===== src/rtl/serial_arith_pkg.sv =====
// rtl/serial_arith_pkg.sv - shared types and defaults for the bit-serial adder
package serial_arith_pkg;

    typedef enum logic [1:0] {
        IDLE,
        SHIFT,
        DONE
    } serial_state_t;

    localparam int DEFAULT_WIDTH = 8;

endpackage


===== src/rtl/full_adder_cell.sv =====
// rtl/full_adder_cell.sv - one-bit combinational full adder
module full_adder_cell (
    input  logic a,
    input  logic b,
    input  logic cin,
    output logic s,
    output logic cout
);

    assign s    = a ^ b ^ cin;
    assign cout = (a & b) | (a & cin) | (b & cin);

endmodule


===== src/rtl/serial_adder.sv =====
// rtl/serial_adder.sv - LSB-first bit-serial adder with valid/ready operand and result handshakes
module serial_adder
    import serial_arith_pkg::*;
#(
    parameter int WIDTH = DEFAULT_WIDTH
) (
    input  logic             clk,
    input  logic             rst,
    input  logic             in_valid,
    output logic             in_ready,
    input  logic [WIDTH-1:0] a,
    input  logic [WIDTH-1:0] b,
    input  logic             cin,
    output logic             out_valid,
    input  logic             out_ready,
    output logic [WIDTH-1:0] sum,
    output logic             cout,
    output logic             ovf
);

    localparam int CNT_W = $clog2(WIDTH);
    localparam logic [CNT_W-1:0] CNT_LAST   = CNT_W'(WIDTH - 1);
    localparam logic [CNT_W-1:0] CNT_PENULT = CNT_W'(WIDTH - 2);

    if (WIDTH < 2) begin : g_width_check
        $error("serial_adder: WIDTH must be at least 2");
    end

    serial_state_t    state_q, state_d;
    logic [WIDTH-1:0] a_sr_q, a_sr_d;
    logic [WIDTH-1:0] b_sr_q, b_sr_d;
    // The final bit goes straight into sum, so the partial-sum register is one bit short.
    logic [WIDTH-2:0] sum_sr_q, sum_sr_d;
    logic             carry_q, carry_d;
    logic             c_msb_q, c_msb_d;
    logic [CNT_W-1:0] cnt_q, cnt_d;
    logic [WIDTH-1:0] sum_q, sum_d;
    logic             cout_q, cout_d;
    logic             ovf_q, ovf_d;

    logic             fa_s;
    logic             fa_c;
    logic [WIDTH-1:0] sum_next;

    full_adder_cell u_fa (
        .a    (a_sr_q[0]),
        .b    (b_sr_q[0]),
        .cin  (carry_q),
        .s    (fa_s),
        .cout (fa_c)
    );

    assign sum_next = {fa_s, sum_sr_q};

    always_comb begin
        state_d  = state_q;
        a_sr_d   = a_sr_q;
        b_sr_d   = b_sr_q;
        sum_sr_d = sum_sr_q;
        carry_d  = carry_q;
        c_msb_d  = c_msb_q;
        cnt_d    = cnt_q;
        sum_d    = sum_q;
        cout_d   = cout_q;
        ovf_d    = ovf_q;

        case (state_q)
            IDLE: begin
                if (in_valid) begin
                    a_sr_d   = a;
                    b_sr_d   = b;
                    carry_d  = cin;
                    cnt_d    = '0;
                    sum_sr_d = '0;
                    state_d  = SHIFT;
                end
            end

            SHIFT: begin
                a_sr_d   = a_sr_q >> 1;
                b_sr_d   = b_sr_q >> 1;
                sum_sr_d = sum_next[WIDTH-1:1];
                carry_d  = fa_c;
                // Carry leaving bit WIDTH-2 is the carry into the sign bit.
                if (cnt_q == CNT_PENULT) begin
                    c_msb_d = fa_c;
                end
                if (cnt_q == CNT_LAST) begin
                    sum_d   = sum_next;
                    cout_d  = fa_c;
                    ovf_d   = c_msb_q ^ fa_c;
                    state_d = DONE;
                end else begin
                    cnt_d = cnt_q + CNT_W'(1);
                end
            end

            DONE: begin
                if (out_ready) begin
                    state_d = IDLE;
                end
            end

            default: begin
                state_d = IDLE;
            end
        endcase
    end

    always_ff @(posedge clk) begin
        if (rst) begin
            state_q  <= IDLE;
            a_sr_q   <= '0;
            b_sr_q   <= '0;
            sum_sr_q <= '0;
            carry_q  <= 1'b0;
            c_msb_q  <= 1'b0;
            cnt_q    <= '0;
            sum_q    <= '0;
            cout_q   <= 1'b0;
            ovf_q    <= 1'b0;
        end else begin
            state_q  <= state_d;
            a_sr_q   <= a_sr_d;
            b_sr_q   <= b_sr_d;
            sum_sr_q <= sum_sr_d;
            carry_q  <= carry_d;
            c_msb_q  <= c_msb_d;
            cnt_q    <= cnt_d;
            sum_q    <= sum_d;
            cout_q   <= cout_d;
            ovf_q    <= ovf_d;
        end
    end

    assign in_ready  = (state_q == IDLE);
    assign out_valid = (state_q == DONE);
    assign sum       = sum_q;
    assign cout      = cout_q;
    assign ovf       = ovf_q;

endmodule


===== config.mk =====
export PLATFORM = ihp-sg13g2
export DESIGN_NAME = serial_adder
export DESIGN_NICKNAME = d
export VERILOG_FILES = /design/src/rtl/serial_arith_pkg.sv /design/src/rtl/full_adder_cell.sv /design/src/rtl/serial_adder.sv
export SDC_FILE = /design/constraint.sdc
export NUM_CORES = 1
export LEC_CHECK = 0
export BUFFER_PORTS_ARGS = -buffer_cell sg13g2_buf_2
export CAP_MARGIN = 20
export CORE_MARGIN = 20
export CORE_UTILIZATION = 51
export DETAILED_ROUTE_END_ITERATION = 16
export GPL_TIMING_DRIVEN = 1
export PLACE_DENSITY_LB_ADDON = 0.2
export RECOVER_POWER = 25
export SLEW_MARGIN = 20
export SYNTH_ARGS = -nofsm -noshare
export SYNTH_HDL_FRONTEND = slang
export SYNTH_SLANG_ARGS = --single-unit

===== constraint.sdc =====
create_clock -name clk -period 0.9 [get_ports clk]
set_input_delay 0.18 -clock clk [delete_from_list [all_inputs] [get_ports clk]]
set_output_delay 0.18 -clock clk [all_outputs]
set_load 0.02 [all_outputs]

===== ihp-sg13g2_excerpts/config.mk =====
# From ihp-sg13g2/config.mk (excerpt)
# A value set with ?= is a default, which the design's own settings replace.
export DONT_USE_CELLS += \
sg13g2_lgcp_1 \
sg13g2_sighold \
sg13g2_slgcp_1 \
sg13g2_dfrbp_2
export CORE_MARGIN ?= 17.5
export PLACE_DENSITY ?= 0.65
export MIN_ROUTING_LAYER    ?= Metal2
export MAX_ROUTING_LAYER    ?= Metal5

===== ihp-sg13g2_excerpts/tech.lef =====
# From ihp-sg13g2/lef/sg13g2_tech.lef (excerpt)
LAYER Metal1
  TYPE ROUTING ;
  DIRECTION HORIZONTAL ;
  PITCH 0.42 ;
  WIDTH 0.16 ;
END Metal1
LAYER Metal2
  TYPE ROUTING ;
  DIRECTION VERTICAL ;
  PITCH 0.48 ;
  WIDTH 0.20 ;
END Metal2
LAYER Metal3
  TYPE ROUTING ;
  DIRECTION HORIZONTAL ;
  PITCH 0.42 ;
  WIDTH 0.20 ;
END Metal3
LAYER Metal4
  TYPE ROUTING ;
  DIRECTION VERTICAL ;
  PITCH 0.48 ;
  WIDTH 0.20 ;
END Metal4
LAYER Metal5
  TYPE ROUTING ;
  DIRECTION HORIZONTAL ;
  PITCH 0.42 ;
  WIDTH 0.20 ;
END Metal5
# From ihp-sg13g2/lef/sg13g2_stdcell.lef (excerpt)
SITE CoreSite
  CLASS CORE ;
  SIZE 0.48 BY 3.78 ;
END CoreSite

===== ihp-sg13g2_excerpts/setRC.tcl =====
# From ihp-sg13g2/setRC.tcl (excerpt)
# Resistance in kohm and capacitance in pF, per um of wire. Final timing uses extracted values instead.
set_layer_rc -layer Metal2 -resistance 2.53519E-03 -capacitance 1.69121E-04
set_layer_rc -layer Metal3 -resistance 1.54329E-03 -capacitance 1.82832E-04
set_layer_rc -layer Metal4 -resistance 6.31424E-04 -capacitance 1.66454E-04
set_layer_rc -layer Metal5 -resistance 6.84051E-04 -capacitance 8.57431E-05
set_wire_rc -signal -resistance 2.07259E-03 -capacitance 1.73072E-04
set_wire_rc -clock -resistance 2.48603E-03 -capacitance 1.44812E-04

===== ihp-sg13g2_excerpts/cells.lib =====
/* An excerpt, not the whole library; the values are those that the flow read. Cells: for some kinds
   of gate, the type with the most total area after synthesis (run 1). It also covers part of the
   worst setup path after synthesis (run 1). Some of that path's arcs have their delay table, with
   only the index points near the path's slews and loads. The other tables are samples, cut to their
   first index points. Other cells, attributes and tables are omitted. */
/* ihp-sg13g2/lib/sg13g2_stdcell_typ_1p20V_25C.lib */
library (sg13g2_stdcell_typ_1p20V_25C) {
  delay_model : table_lookup;
  capacitive_load_unit (1,pf);
  leakage_power_unit : "1pW";
  time_unit : "1ns";
  voltage_unit : "1V";
  input_threshold_pct_fall : 50;
  input_threshold_pct_rise : 50;
  nom_temperature : 25;
  nom_voltage : 1.2;
  output_threshold_pct_fall : 50;
  output_threshold_pct_rise : 50;
  slew_lower_threshold_pct_fall : 20;
  slew_lower_threshold_pct_rise : 20;
  slew_upper_threshold_pct_fall : 80;
  slew_upper_threshold_pct_rise : 80;
  operating_conditions (sg13g2_stdcell_typ_1p20V_25C) {
    process : 1;
    temperature : 25;
    voltage : 1.2;
  }
  power_lut_template (POWER_7x7ds1) {
    variable_1 : input_transition_time;
    variable_2 : total_output_net_capacitance;
  }
  lu_table_template (TIMING_DELAY_7x7ds1) {
    variable_1 : input_net_transition;
    variable_2 : total_output_net_capacitance;
  }
  power_lut_template (passive_POWER_7x1ds1) {
    variable_1 : input_transition_time;
  }
  cell (sg13g2_a21oi_2) {
    area : 14.5152;
    cell_leakage_power : 228.946;
    pin (Y) {
      direction : "output";
      function : "!((A1*A2)+B1)";
      max_capacitance : 0.6;
      timing () {
        related_pin : "A1";
        timing_sense : negative_unate;
        timing_type : combinational;
        cell_rise (TIMING_DELAY_7x7ds1) {
          index_1 ("0.0186, 0.0966");
          index_2 ("0.001, 0.0468");
          values ( \
            "0.0426892, 0.17852", \
            "0.0672979, 0.210893" \
          );
        }
      }
    }
    pin (A1) {
      direction : "input";
      capacitance : 0.00581304;
    }
    pin (A2) {
      direction : "input";
      capacitance : 0.00608028;
    }
    pin (B1) {
      direction : "input";
      capacitance : 0.00564011;
    }
  }
  cell (sg13g2_buf_8) {
    area : 23.5872;
    pin (X) {
      direction : "output";
      function : "A";
      max_capacitance : 2.4;
      timing () {
        related_pin : "A";
        timing_sense : positive_unate;
        timing_type : combinational;
        cell_fall (TIMING_DELAY_7x7ds1) {
          index_1 ("0.0186, 0.0966");
          index_2 ("0.001, 0.1872, 0.312");
          values ( \
            "0.0630408, 0.128584, 0.164302", \
            "0.100198, 0.166951, 0.202729" \
          );
        }
      }
    }
    pin (A) {
      direction : "input";
      capacitance : 0.00856578;
    }
  }
  cell (sg13g2_dfrbpq_1) {
    area : 48.9888;
    cell_leakage_power : 510.516;
    pin (Q) {
      direction : "output";
      function : "IQ";
      max_capacitance : 0.3;
    }
    pin (CLK) {
      direction : "input";
      capacitance : 0.00276968;
      internal_power () {
        rise_power (passive_POWER_7x1ds1) {
          index_1 ("0.0186, 0.0966, 0.174");
          values ( \
            "0.0110468, 0.0106605, 0.0106869" \
          );
        }
      }
    }
    pin (D) {
      direction : "input";
      capacitance : 0.00141962;
    }
    pin (RESET_B) {
      direction : "input";
      capacitance : 0.00508666;
    }
    ff (IQ,IQN) {
      clear : "RESET_B'";
      clocked_on : "CLK";
      next_state : "D";
    }
  }
  cell (sg13g2_mux2_1) {
    area : 18.144;
    cell_leakage_power : 246.339;
    pin (X) {
      direction : "output";
      function : "(!S*A0)+(S*A1)";
      max_capacitance : 0.3;
    }
    pin (A0) {
      direction : "input";
      capacitance : 0.00278055;
    }
    pin (A1) {
      direction : "input";
      capacitance : 0.00288461;
    }
    pin (S) {
      direction : "input";
      capacitance : 0.00505031;
    }
  }
  cell (sg13g2_nand2b_2) {
    area : 14.5152;
    pin (Y) {
      direction : "output";
      function : "!(!A_N*B)";
      max_capacitance : 0.6;
      timing () {
        related_pin : "A_N";
        timing_sense : positive_unate;
        timing_type : combinational;
        cell_fall (TIMING_DELAY_7x7ds1) {
          index_1 ("0.0186, 0.0966");
          index_2 ("0.001, 0.0468");
          values ( \
            "0.0842136, 0.188233", \
            "0.122387, 0.226631" \
          );
        }
      }
    }
    pin (A_N) {
      direction : "input";
      capacitance : 0.00219968;
    }
    pin (B) {
      direction : "input";
      capacitance : 0.00561566;
    }
  }
  cell (sg13g2_nor2_1) {
    area : 7.2576;
    cell_leakage_power : 82.9235;
    pin (Y) {
      direction : "output";
      function : "!(A+B)";
      max_capacitance : 0.3;
      internal_power () {
        related_pin : "B";
        rise_power (POWER_7x7ds1) {
          index_1 ("0.0186, 0.0966");
          index_2 ("0.001, 0.0234, 0.039");
          values ( \
            "0.00214703, 0.00254861, 0.00255102", \
            "0.00206685, 0.00230515, 0.00233929" \
          );
        }
      }
    }
    pin (A) {
      direction : "input";
      capacitance : 0.00304068;
    }
    pin (B) {
      direction : "input";
      capacitance : 0.00291906;
    }
  }
  cell (sg13g2_nor3_2) {
    area : 16.3296;
    pin (Y) {
      direction : "output";
      function : "!(A+B+C)";
      max_capacitance : 0.6;
      timing () {
        related_pin : "B";
        timing_sense : negative_unate;
        timing_type : combinational;
        cell_rise (TIMING_DELAY_7x7ds1) {
          index_1 ("0.0186, 0.0966");
          index_2 ("0.001, 0.0468");
          values ( \
            "0.0646975, 0.269395", \
            "0.0892436, 0.298488" \
          );
        }
      }
    }
    pin (A) {
      direction : "input";
      capacitance : 0.00575969;
    }
    pin (B) {
      direction : "input";
      capacitance : 0.0057518;
    }
    pin (C) {
      direction : "input";
      capacitance : 0.00557185;
    }
  }
}

# Word level (Yosys, flattened, before mapping)
# Cells that the tools add are included.
[classes]
add_sub_neg = 1
n_eq_ne = 8
mux = 15
bitwise = 8
n_reduce_logical = 7
[op_table]
columns = ["op", "count"]
rows = [
  ["case mux 8 bit (2 select lines)", 2],
  ["two-way mux 8 bit", 2],
  ["case mux 7 bit (2 select lines)", 1],
  ["two-way mux 7 bit", 1],
  ["equality test 3 bit (second input constant)", 2],
  ["two-way mux 2 bit", 3],
  ["two-way mux 3 bit", 2],
  ["!= test 2 bit (second input constant)", 3],
  ["case mux 2 bit (3 select lines)", 1],
  ["case mux 3 bit (2 select lines)", 1],
  ["AND reduction 2 bit", 3],
  ["AND reduction 3 bit", 2],
  ["adder 3 x 1 -> 3 bit (second input constant)", 1],
  ["AND 1 bit", 3],
  ["bitwise XOR 1 bit", 3],
  ["equality test 2 x 1 -> 1 bit (second input constant)", 1],
  ["equality test 2 bit (second input constant)", 1],
  ["zero test 2 bit", 1],
  ["!= test 2 x 1 -> 1 bit (second input constant)", 1],
  ["OR 1 bit", 2],
  ["case mux 1 bit (2 select lines)", 1],
  ["nonzero test 2 bit", 1],
  ["two-way mux 1 bit", 1],
]
[totals]
register_bits = 40
output_inout_bits = 12

# Longest topological paths before layout
# Gate-level depths: netlist (run 1).
[logic_depth]
ltp_word = 4
depth_mapped = 7

# Cells and area by module
# From an unflattened synthesis (run 1), not the netlist that was laid out.
[unflattened]
cells_unflattened = 199
area_unflattened_um2 = 3432.5
[by_module_without_submodules]
columns = ["module", "n_inst", "cells_each", "area_each_um2"]
rows = [
  ["serial_adder", 1, 194, 3379.9],
  ["full_adder_cell", 1, 5, 52.6],
]

# Worst setup path before layout (run 1)
# No wires, ideal clock.
[synth_timing]
path_type = "register to register"
startpoint = "register state_q[1]"
endpoint = "register cout_q (netlist: cout)"
setup_ns = 0.125
arrival_time_ns = 0.848
setup_slack_ns = -0.073
stages_incl_launch_ff = 8
n_path_buf = 3
period_less_slack_ns = 0.973
path_cell_list = "dfrbpq_1 buf_16 nand2b_2 buf_8 nor3_2 buf_8 nand2_2 a21oi_2"
[synth_via]
elab_chain_len = 2
[synth_lines]
columns = ["item", "line_no", "rtl"]
rows = [
  ["start, declared", "serial_adder.sv:29", "serial_state_t state_q, state_d;"],
  ["start signal, assigned", "serial_adder.sv:123", "state_q <= state_d;"],
  ["equality test 2 x 1 -> 1 bit", "serial_adder.sv:67", "case (state_q)"],
  ["AND reduction 2 bit (no line)", "-", ""],
  ["end signal, assigned", "serial_adder.sv:131", "cout_q <= cout_d;"],
  ["end, declared", "serial_adder.sv:38", "logic cout_q, cout_d;"],
]
# Every way passes these cells.
# A chain may end at the register's enable or synchronous reset.

# Final worst setup path (run 1)
[layout_timing]
startpoint = "register state_q[1]"
endpoint = "register ovf_q (netlist: ovf)"
[layout_via]
elab_chain_len = 2
[layout_lines]
columns = ["item", "line_no", "rtl"]
rows = [
  ["equality test 2 x 1 -> 1 bit", "serial_adder.sv:67", ""],
  ["AND reduction 2 bit (no line)", "-", ""],
  ["end signal, assigned", "serial_adder.sv:132", "ovf_q <= ovf_d;"],
  ["end, declared", "serial_adder.sv:39", "logic ovf_q, ovf_d;"],
]
# Every way passes these cells.

# Use of the excerpt's cells after synthesis (run 1)
[synth_cell_usage]
columns = ["lib_cell", "count", "total_area_um2"]
rows = [
  ["dfrbpq_1", 40, 1959.6],
  ["nor2_1", 43, 312.1],
  ["mux2_1", 15, 272.2],
  ["a21oi_2", 9, 130.6],
  ["buf_8", 4, 94.3],
  ["nor3_2", 1, 16.3],
  ["nand2b_2", 1, 14.5],
  ["types not in the excerpt (20)", 92, 883.3],
  ["total", 205, 3682.9],
]

# Slew, load and delay along the worst setup path after synthesis (run 1)
# No wires, ideal clock.
[synth_launch]
path_type = "register to register"
launch_clk_at_ns = 0.0000
[synth_arcs]
columns = ["lib_cell", "arc", "edge_in_out", "input_slew_ns", "fanout", "load_cap_pF", "cell_delay_ns"]
rows = [
  ["dfrbpq_1", "CLK -> Q", "rise -> fall", 0.0000, 1, 0.0168, 0.1839],
  ["buf_16", "A -> X", "fall -> fall", 0.0597, 10, 0.0327, 0.0883],
  ["nand2b_2", "A_N -> Y", "fall -> fall", 0.0235, 1, 0.0084, 0.1034],
  ["buf_8", "A -> X", "fall -> fall", 0.0411, 7, 0.0343, 0.0855],
  ["nor3_2", "B -> Y", "fall -> rise", 0.0290, 4, 0.0184, 0.1457],
  ["buf_8", "A -> X", "rise -> rise", 0.1558, 10, 0.0534, 0.1337],
  ["nand2_2", "B -> Y", "rise -> fall", 0.0452, 1, 0.0059, 0.0527],
  ["a21oi_2", "A1 -> Y", "fall -> rise", 0.0530, 1, 0.0014, 0.0548],
]
[synth_path_end]
arrival_time_ns = 0.8482
t_required_ns = 0.7749
setup_slack_ns = -0.0733

==> run_results.csv, run 1 <==
group,metric,value,unit
worst_setup_path,cp_data_arrival_time,1.01,ns
die,die_h,125,um
die,io_pins,33,
job,drv_cap,0,
timing,tightest_slew,0.189,ns
timing,drv_fanout,0,
worst_setup_path,r2r-end,"ovf",
worst_setup_path,crit_chain,"nand2b_2 > nor3_2 > buf_2 > o21ai_1 > a21oi_1",
worst_setup_path,cp-end-kind,"flip-flop",
clock_tree,clock_latency,0.22,ns
finish,post-route-util,70.2,%
die,core,6710,um2
global_routing,grt_use_total,5.74,%
global_routing,overflow,0,
yosys,yosys.area.top_type,"dfrbpq_1",
timing,period_share,101,%
worst_setup_path,r2r-start,"state_q[1]",
yosys,synthXorXnorAreaFrac,1.18,%
worst_setup_path,reg2reg_slack,-0.01,ns
power_and_ir_drop,cellLeakagePower,153,nW
timing,timing.fmax,1100,MHz
yosys,syn_avg_cell_area,18.0,um2
yosys,syn_inst,205,
clock_tree,clk_path_buf_depth,2,
outcome,status,"finished with violations",
power_and_ir_drop,switching_power,0.000614,W
timing,fin_crit,0.912,ns
yosys,synthMuxAreaShare,7.39,%
timing,hold_violations,0,
worst_setup_path,critPathSlowestCell,"dfrbpq_2",
power_and_ir_drop,p_clk_share,22.9,%
placed_design,gp_congestion,0.486,
yosys,synth-simple-area-share,21.4,%
finish,num_antenna_cells,0,
clock_tree,clock_sinks,40,
detailed_routing,wirelength,6420,um
worst_setup_path,crit_type,"reg2reg",
yosys,synth_top_cell_area_share,53.2,%
detailed_routing,drc_errors,0,
worst_setup_path,cp_top_family,"simple AND/OR/NAND/NOR gates",
placed_design,hpwl,4840,um
yosys,ys_seq_elements,40,
detailed_routing,drtPass1Iterations,4,
yosys,synth_most_common_cell,"nor2_1",
timing,rsz0062_at_grt,"yes",
hold_path,hold_path_end,"a_sr_q[1]",
clock_tree,cts_tree,"built",
finish,nets,327,
power_and_ir_drop,sw_frac_of_total,16.5,%
clock_tree,numCtsBuffers,9,
die,dieArea,15600,um2
die,start_util,54.9,%
power_and_ir_drop,p_total,0.00373,W
detailed_routing,ant_nets,0,
global_routing,grt_pass1_vias,1661,
yosys,yosys-top-cells-area,"dfrbpq_1 53%, nor2_1 8.5%, mux2_1 7.4%",
detailed_routing,vias,1590,
power_and_ir_drop,ir_drop,4.75,mV
die,taps,0,
power_and_ir_drop,p_seq_share,67.8,%
hold_path,hold_class,"in2reg",
global_routing,antenna_found_initial,0,
yosys,syn_area,3680,um2
die,die_x,125,um
detailed_routing,drt_iter0_drc,80,
global_routing,grt_max_degree,9,
worst_setup_path,slowest_delay,0.20,ns
yosys,synth_comb_area_leader,"simple AND/OR/NAND/NOR gates",
detailed_routing,avgRoutedWirePerCell,20.6,um
placed_design,numPortBuffers,32,
placed_design,placed_area,4330,um2
timing,setup_ws,-0.0118,ns
detailed_routing,post_drt_via_cell_ratio,5.11,
timing,slew_headroom,92.5,%
power_and_ir_drop,power.internal,0.00311,W
clock_tree,clk_pin_slew,0.04,ns
global_routing,grt_pass1_wl,9910,um
power_and_ir_drop,power_frac_comb,9.3,%
clock_tree,hold_buffers,0,
yosys,synth-main-ff-cell,"dfrbpq_1",
yosys,yosysWarnings,1,
yosys,synth_compound_area_share,9.75,%
hold_path,min_path_cells,2,
yosys,yosys-top-cells-count,"43 x nor2_1, 40 x dfrbpq_1, 17 x nor3_1, 15 x mux2_1, 13 x nand2_1",
timing,setup-violations-final,1,
timing,slew_viol_final,0,
worst_setup_path,worstSetupStartpointType,"flip-flop",
clock_tree,clock_tree.root_cell,"buf_4",
finish,syn_to_final_growth,27.9,%
yosys,yosysSeqAreaShare,53.2,%
outcome,failed_checks,"negative setup slack",
timing,finClkSkew,0.00261,ns
hold_path,worstHoldStart,"rst",
worst_setup_path,crit_fanout,5,
clock_tree,htree_levels,3,
power_and_ir_drop,power.density,791,nW/um2
yosys,synth.distinct_cells,27,
die,num_rows,21,
finish,drive_gt1_share,30.5,%
worst_setup_path,critical_path_buf_inv_count,1,
finish,fin_area,4710,um2
worst_setup_path,reg2regPathDepth,5,
worst_setup_path,crit_required,1.00,ns
-- layer usage --
layer | vias to the layer above | track usage [%] | wire, um
Metal5 | - | 0 | 0
Metal4 | 0 | 0 | 143
Metal3 | 18 | 8.91 | 2700
Metal2 | 685 | 14.8 | 3570
Metal1 | 887 | - | -
-- placed cells by master, fill, tap and decap left out --
cell type	n
nand2_1	11
a21o_2	1
nor4_2	1
inv_1	4
buf_2	34
nor2b_1	2
inv_2	1
a22oi_1	9
buf_1	28
nor2b_2	2
buf_8	8
dfrbpq_2	2
xnor2_1	3
a21oi_2	10
nor3_1	12
nand2_2	10
dfrbpq_1	38
buf_4	12
nor2_2	7
nand2b_1	1
nand4_1	2
mux2_1	15
nand2b_2	1
and2_1	3
tiehi	40
o21ai_1	6
nor2_1	36
a21oi_1	6
nor3_2	6
-- sequential cells by signal, indices dropped and copies added (netlist names), 2 cells and up --
register / cells
a_sr_q: 8
b_sr_q: 8
cnt_q: 3
state_q: 2
sum: 8
sum_sr_q: 7
-- cells by family after synthesis --
family,Yosys count
AO/OA/AOI/OAI,32
XOR/XNOR,3
buffers and inverters,20
flip-flops,40
multiplexers,15
other,1
AND/OR/NAND/NOR,94
-- metrics by stage --
step / cells / TNS (ns) / setup WS (ns) / hold WS [ns]
4_1_cts: 306 / -0.0234 / -0.0189 / 0.143
3_5_place_dp: 290 / -0.283 / -0.0383 / 0.291
6_report: 311 / -0.0118 / -0.0118 / 0.147
3_3_place_gp: 290 / -0.0803 / -0.0122 / 0.289
2_1_floorplan: 244 / -0.372 / -0.0394 / 0.274
5_1_grt: 311 / -0.660 / -0.0490 / 0.136
-- worst register-to-register path, stage delays in order (launching register included) --
cell,delay [ns]
dfrbpq_2,0.20
nand2b_2,0.14
nor3_2,0.17
buf_2,0.14
o21ai_1,0.06
a21oi_1,0.07
-- worst max path at each step --
stage | startpoint | cells after the start | endpoint
after floorplan | state_q[1] | 7 | cout
after global placement | state_q[0] | 5 | sum[5]
after detailed placement | state_q[0] | 6 | sum_sr_q[0]
after CTS | state_q[1] | 3 | out_valid
after global routing | state_q[1] | 5 | ovf
final | state_q[1] | 5 | ovf
-- power groups by stage --
stage          sequential, W  combinational (W)  clock [W]
3_3_place_gp         0.00255           0.000295          0
5_1_grt              0.00253           0.000380   0.000955
3_5_place_dp         0.00255           0.000302          0
4_1_cts              0.00252           0.000313   0.000883
6_report             0.00253           0.000348   0.000854
2_1_floorplan        0.00254           0.000223          0
-- what timing repair did --
item | 4_1_cts | 5_1_grt
endpoints found under the setup margin | 27 | 34
resized for setup | 9 | 22
setup buffers | 0 | 5
pin swaps | 1 | 8
-- area by class of cell --
cell class	instances	area, um2
fillers	322	2000
inverters	5	29.0
flip-flops and latches	40	1960
tie cells	40	290
clock buffers	16	181
multi-input cells	144	1550
repair buffers	66	693
Power figures use the tool's default switching activity.
==> run 2: changes to the inputs <==
- REMOVE_ABC_BUFFERS: not set -> 1
- clock period: 0.9 -> 0.8 ns (I/O delays scaled with it)
==> run_results.csv, run 2 (synthesis results as in run 1) <==
group,metric,value,unit
die,io_pins,33,
placed_design,numPortBuffers,32,
worst_setup_path,slowest_delay,0.23,ns
detailed_routing,avgRoutedWirePerCell,22.3,um
timing,setup_ws,-0.117,ns
timing,drv_fanout,0,
timing,period_share,115,%
placed_design,dp_cells,295,
timing,finClkSkew,0.00262,ns
finish,num_antenna_cells,0,
power_and_ir_drop,p_clk_share,19.8,%
timing,rsz0062_at_grt,"yes",
placed_design,hpwl,4880,um
worst_setup_path,worstSetupStartpointType,"flip-flop",
global_routing,grt_pass1_vias,1736,
worst_setup_path,cp_data_arrival_time,1.02,ns
global_routing,grt_max_degree,9,
detailed_routing,wl_metal4,135,um
clock_tree,clk_path_buf_depth,2,
global_routing,grt_use_total,6.26,%
power_and_ir_drop,ir_drop,9.13,mV
finish,nets,343,
placed_design,gp_congestion,0.479,
worst_setup_path,startpoint,"state_q[0]",
finish,fin_cells,320,
finish,seq_area,1970,um2
power_and_ir_drop,sw_frac_of_total,16.8,%
die,taps,0,
power_and_ir_drop,power.density,817,nW/um2
worst_setup_path,cp-end-kind,"flip-flop",
timing,setup_tns,-3.12,ns
worst_setup_path,crit_type,"reg2reg",
power_and_ir_drop,power.internal,0.00348,W
global_routing,overflow,0,
power_and_ir_drop,power_frac_comb,11.9,%
die,core,6710,um2
worst_setup_path,crit_required,0.90,ns
outcome,status,"finished with violations",
timing,setup-violations-final,40,
worst_setup_path,reg2regPathDepth,5,
detailed_routing,wirelength,7120,um
timing,slew_viol_final,0,
detailed_routing,ant_nets,0,
die,start_util,54.9,%
clock_tree,cts_tree,"built",
detailed_routing,post_drt_via_cell_ratio,5.27,
die,die_x,125,um
detailed_routing,drtPass1Iterations,4,
timing,slew_headroom,93.4,%
timing,timing.fmax,1090,MHz
power_and_ir_drop,p_seq_share,68.2,%
finish,syn_to_final_growth,38.8,%
worst_setup_path,crit_fanout,8,
detailed_routing,drt_iter0_drc,82,
finish,final_common_cell,"tiehi",
power_and_ir_drop,p_total,0.00418,W
finish,layout_common_cells,"40 x tiehi, 36 x buf_2, 34 x dfrbpq_1",
timing,tightest_slew,0.166,ns
die,dieArea,15600,um2
finish,multi_input_area,1730,um2
die,num_rows,21,
die,die_h,125,um
worst_setup_path,critPathSlowestCell,"dfrbpq_2",
clock_tree,numCtsBuffers,9,
detailed_routing,drt-metal2-wl,4070,um
finish,drive_gt1_share,45.9,%
hold_path,min_path_cells,2,
power_and_ir_drop,cellLeakagePower,136,nW
worst_setup_path,crit_chain,"nor2b_2 > nand4_1 > buf_4 > nand2_2 > a21oi_2",
detailed_routing,drc_errors,0,
detailed_routing,dr_wl_metal3,2910,um
worst_setup_path,r2r-start,"state_q[0]",
clock_tree,clock_latency,0.22,ns
clock_tree,clock_tree.root_cell,"buf_4",
detailed_routing,vias,1687,
power_and_ir_drop,switching_power,0.000701,W
clock_tree,hold_buffers,0,
finish,fill_cells,300,
global_routing,antenna_found_initial,0,
timing,fin_crit,0.917,ns
worst_setup_path,reg2reg_slack,-0.12,ns
worst_setup_path,r2r-end,"sum[2]",
outcome,failed_checks,"negative setup slack",
placed_design,post-place-ws,-0.163,ns
global_routing,grt_pass1_wl,10800,um
clock_tree,clk_pin_slew,0.04,ns
timing,hold_violations,0,
clock_tree,htree_levels,3,
hold_path,hold_class,"in2reg",
job,drv_cap,0,
worst_setup_path,crit_end,"sum[2]",
clock_tree,clock_sinks,40,
run 2: cell types whose count changed in the layout (fill, tap and decap cells not counted), moves of 4 or more:
cell      before  now
nor2_2         7   21
nand2_2       10   19
dfrbpq_1      38   34
dfrbpq_2       2    6
nor3_1        12    2
nor2_1        36   22
nor3_2         6   16
nand2_1       11    2
buf_8          8   17
run 2: worst min path at each step:
stage                          from          to  slack, ns
after global routing      out_ready  state_q[1]       0.16
after detailed placement     sum[0]      sum[0]       0.29
final                           rst   b_sr_q[5]       0.17
after floorplan                 rst        cout       0.21
after CTS                       rst   b_sr_q[5]       0.16
after global placement       sum[0]      sum[0]       0.29
run 2: timing repair:
action / CTS / global route
endpoints found under the setup margin: 40 / 42
resized for setup: 48 / 40
endpoints found under the hold margin: 0 / 0
pin swaps: 25 / 26
setup buffers: 12 / 6
run 2: power by group through the flow:
| stage | logic, W | registers (W) | clock network [W] |
|---|---|---|---|
| floorplan | 0.000200 | 0.00286 | 0 |
| global placement | 0.000346 | 0.00286 | 0 |
| detailed placement | 0.000356 | 0.00287 | 0 |
| CTS | 0.000416 | 0.00284 | 0.000850 |
| global route | 0.000544 | 0.00285 | 0.000917 |
| finish | 0.000499 | 0.00285 | 0.000829 |
run 2: metal layers:
layer   vias up  share of wire (%)  global-route usage [%]
Metal5        -                  0                       0
Metal4        0                1.9                       0
Metal3       22                 41                    9.78
Metal2      756                 57                    16.0
Metal1      909                  -                       -
run 2: area by class of cell:
type | instances | area share, %
clock buffers | 9 | 2.56
inverters | 5 | 0.639
multi-input cells | 144 | 33.8
flip-flops and latches | 40 | 38.6
tie cells | 40 | 5.68
repair buffers | 82 | 18.8
run 2: through the flow:
| step | hold WS (ns) | util (%) | instance area, um2 |
|---|---|---|---|
| 2_1_floorplan | 0.210 | - | 3740 |
| 3_3_place_gp | 0.292 | 65.5 | 4390 |
| 3_5_place_dp | 0.292 | 65.5 | 4390 |
| 4_1_cts | 0.157 | 72.3 | 4850 |
| 5_1_grt | 0.162 | 76.2 | 5110 |
| 6_report | 0.172 | 76.2 | 5110 |
run 2: critical path: cells and delay by family (launching register included):
family          cells  cell delay (ns)
compound gates      1             0.05
buf+inv             1             0.16
flops               1             0.23
simple gates        3             0.36
==> run 3: changes to the inputs <==
- CORE_UTILIZATION: 51 -> 55
- clock period: 0.8 -> 1.15 ns (I/O delays scaled with it)
==> run_results.csv, run 3 (synthesis results as in run 1) <==
group,metric,value,unit
die,io_pins,33,
timing,setup-violations-final,0,
clock_tree,postCtsSetupRepairBufs,0,
worst_setup_path,critical_path_buf_inv_count,2,
worst_setup_path,startpoint,"state_q[1]",
power_and_ir_drop,ir_drop,4.49,mV
timing,slew_headroom,91.4,%
worst_setup_path,r2r-end,"a_sr_q[2]",
detailed_routing,post_drt_via_cell_ratio,5.22,
placed_design,gp_congestion,0.474,
die,start_util,59.7,%
power_and_ir_drop,power.internal,0.00233,W
timing,hold-worst-slack,0.188,ns
worst_setup_path,reg2reg_slack,0.11,ns
power_and_ir_drop,power_frac_comb,8.0,%
power_and_ir_drop,power.density,645,nW/um2
clock_tree,clock_latency,0.22,ns
worst_setup_path,reg2regPathDepth,5,
worst_setup_path,crit_fanout,8,
global_routing,grt_max_degree,9,
timing,rsz0062_at_grt,"no",
timing,period_share,90.7,%
timing,slew_viol_final,0,
timing,drv_fanout,0,
global_routing,overflow,0,
detailed_routing,vias,1513,
die,taps,0,
detailed_routing,drt-metal2-wl,3280,um
worst_setup_path,r2r-start,"state_q[1]",
clock_tree,clock_sinks,40,
timing,hold_violations,0,
worst_setup_path,cp_common_cell,"buf_1",
finish,num_antenna_cells,0,
power_and_ir_drop,switching_power,0.000436,W
timing,tightest_slew,0.216,ns
clock_tree,clk_path_buf_depth,2,
global_routing,grt_pass1_wl,9670,um
clock_tree,post_cts_resized,0,
finish,layout_common_cells,"43 x nor2_1, 40 x dfrbpq_1, 40 x tiehi",
finish,nets,313,
die,num_rows,20,
finish,syn_to_final_growth,16.7,%
die,die_x,122,um
die,core,6170,um2
clock_tree,numCtsBuffers,9,
placed_design,dp_cells,281,
job,drv_cap,0,
placed_design,hpwl,4760,um
outcome,status,"complete, no violations",
power_and_ir_drop,cellLeakagePower,135,nW
die,die_h,122,um
worst_setup_path,cp_data_arrival_time,1.13,ns
timing,finClkSkew,0.00341,ns
power_and_ir_drop,sw_frac_of_total,15.7,%
clock_tree,clk_pin_slew,0.04,ns
detailed_routing,wirelength,5940,um
worst_setup_path,crit_end,"a_sr_q[2]",
clock_tree,hold_buffers,0,
finish,final_common_cell,"nor2_1",
detailed_routing,drtPass1Iterations,4,
detailed_routing,dr_wl_metal3,2590,um
power_and_ir_drop,p_clk_share,20.8,%
worst_setup_path,crit_required,1.23,ns
worst_setup_path,slowest_delay,0.22,ns
worst_setup_path,critPathSlowestCell,"dfrbpq_1",
global_routing,grt_pass1_vias,1621,
worst_setup_path,cp_num_cells,5,
global_routing,antenna_found_initial,0,
worst_setup_path,worstSetupStartpointType,"flip-flop",
detailed_routing,drc_errors,0,
detailed_routing,wl_metal4,74,um
finish,drive_gt1_share,19.3,%
detailed_routing,ant_nets,0,
worst_setup_path,cp_top_family,"buffers and inverters",
timing,timing.fmax,959,MHz
worst_setup_path,crit_chain,"buf_1 > a21oi_2 > buf_1 > nor2_1 > nor3_1",
detailed_routing,avgRoutedWirePerCell,20.5,um
clock_tree,cts_tree,"built",
finish,fill_cells,310,
finish,fin_cells,290,
power_and_ir_drop,p_seq_share,71.3,%
clock_tree,htree_levels,3,
placed_design,numPortBuffers,32,
global_routing,grt_use_total,6.06,%
worst_setup_path,crit_type,"reg2reg",
hold_path,hold_class,"in2reg",
clock_tree,clock_tree.root_cell,"buf_4",
worst_setup_path,cp-end-kind,"flip-flop",
detailed_routing,drt_iter0_drc,72,
timing,fin_crit,1.04,ns
die,dieArea,14800,um2
power_and_ir_drop,p_total,0.00277,W
## run 3: cell count changes in the layout (fill, tap and decap cells not counted), sizes merged
cell  previous run  this run
buf             91        61
## run 3: final cells by class
cell class | instances | area (um2) | area share (%)
inverter | 5 | 27.2 | 0.633
timing repair buffer | 52 | 426 | 9.92
multi-input combinational | 144 | 1460 | 34.0
clock buffer | 9 | 131 | 3.04
sequential | 40 | 1960 | 45.6
tie | 40 | 290 | 6.76
## run 3: power groups by stage
stage          registers [W]  logic (W)  clock network, W
6_report             0.00197   0.000221          0.000575
5_1_grt              0.00198   0.000249          0.000644
4_1_cts              0.00197   0.000219          0.000590
3_5_place_dp         0.00200   0.000218                 0
3_3_place_gp         0.00199   0.000211                 0
2_1_floorplan        0.00199   0.000139                 0
## run 3: worst min-delay path by stage
| stage | start | endpoint | depth (start not counted) |
|---|---|---|---|
| CTS | rst | b_sr_q[5] | 2 |
| finish | rst | b_sr_q[5] | 2 |
| global placement | sum_sr_q[0] | sum[0] | 2 |
| floorplan | sum_sr_q[0] | sum[0] | 2 |
| detailed placement | sum[7] | sum[7] | 2 |
| global route | rst | b_sr_q[5] | 2 |
## run 3: metrics by stage
| step | setup WS (ns) | TNS [ns] | area, um2 | util, % |
|---|---|---|---|---|
| final | 0.107 | 0 | 4300 | 69.6 |
| after global routing | 0.0104 | 0 | 4300 | 69.6 |
| after CTS | 0.0952 | 0 | 4310 | 69.9 |
| after detailed placement | 0.0973 | 0 | 4180 | 67.8 |
| after global placement | 0.139 | 0 | 4180 | 67.8 |
| after floorplan | -0.0966 | -0.990 | 3740 | - |
## run 3: worst reg2reg max path, stage delays in order (launching register included)
cell	delay, ns
dfrbpq_1	0.22
buf_1	0.14
a21oi_2	0.16
buf_1	0.20
nor2_1	0.06
nor3_1	0.13
## run 3: layer usage
| layer | GRT usage [%] | share of wire (%) | vias to the layer above |
|---|---|---|---|
| Metal5 | 0 | 0 | - |
| Metal4 | 0 | 1.2 | 0 |
| Metal3 | 9.71 | 44 | 20 |
| Metal2 | 15.2 | 55 | 641 |
| Metal1 | - | - | 852 |
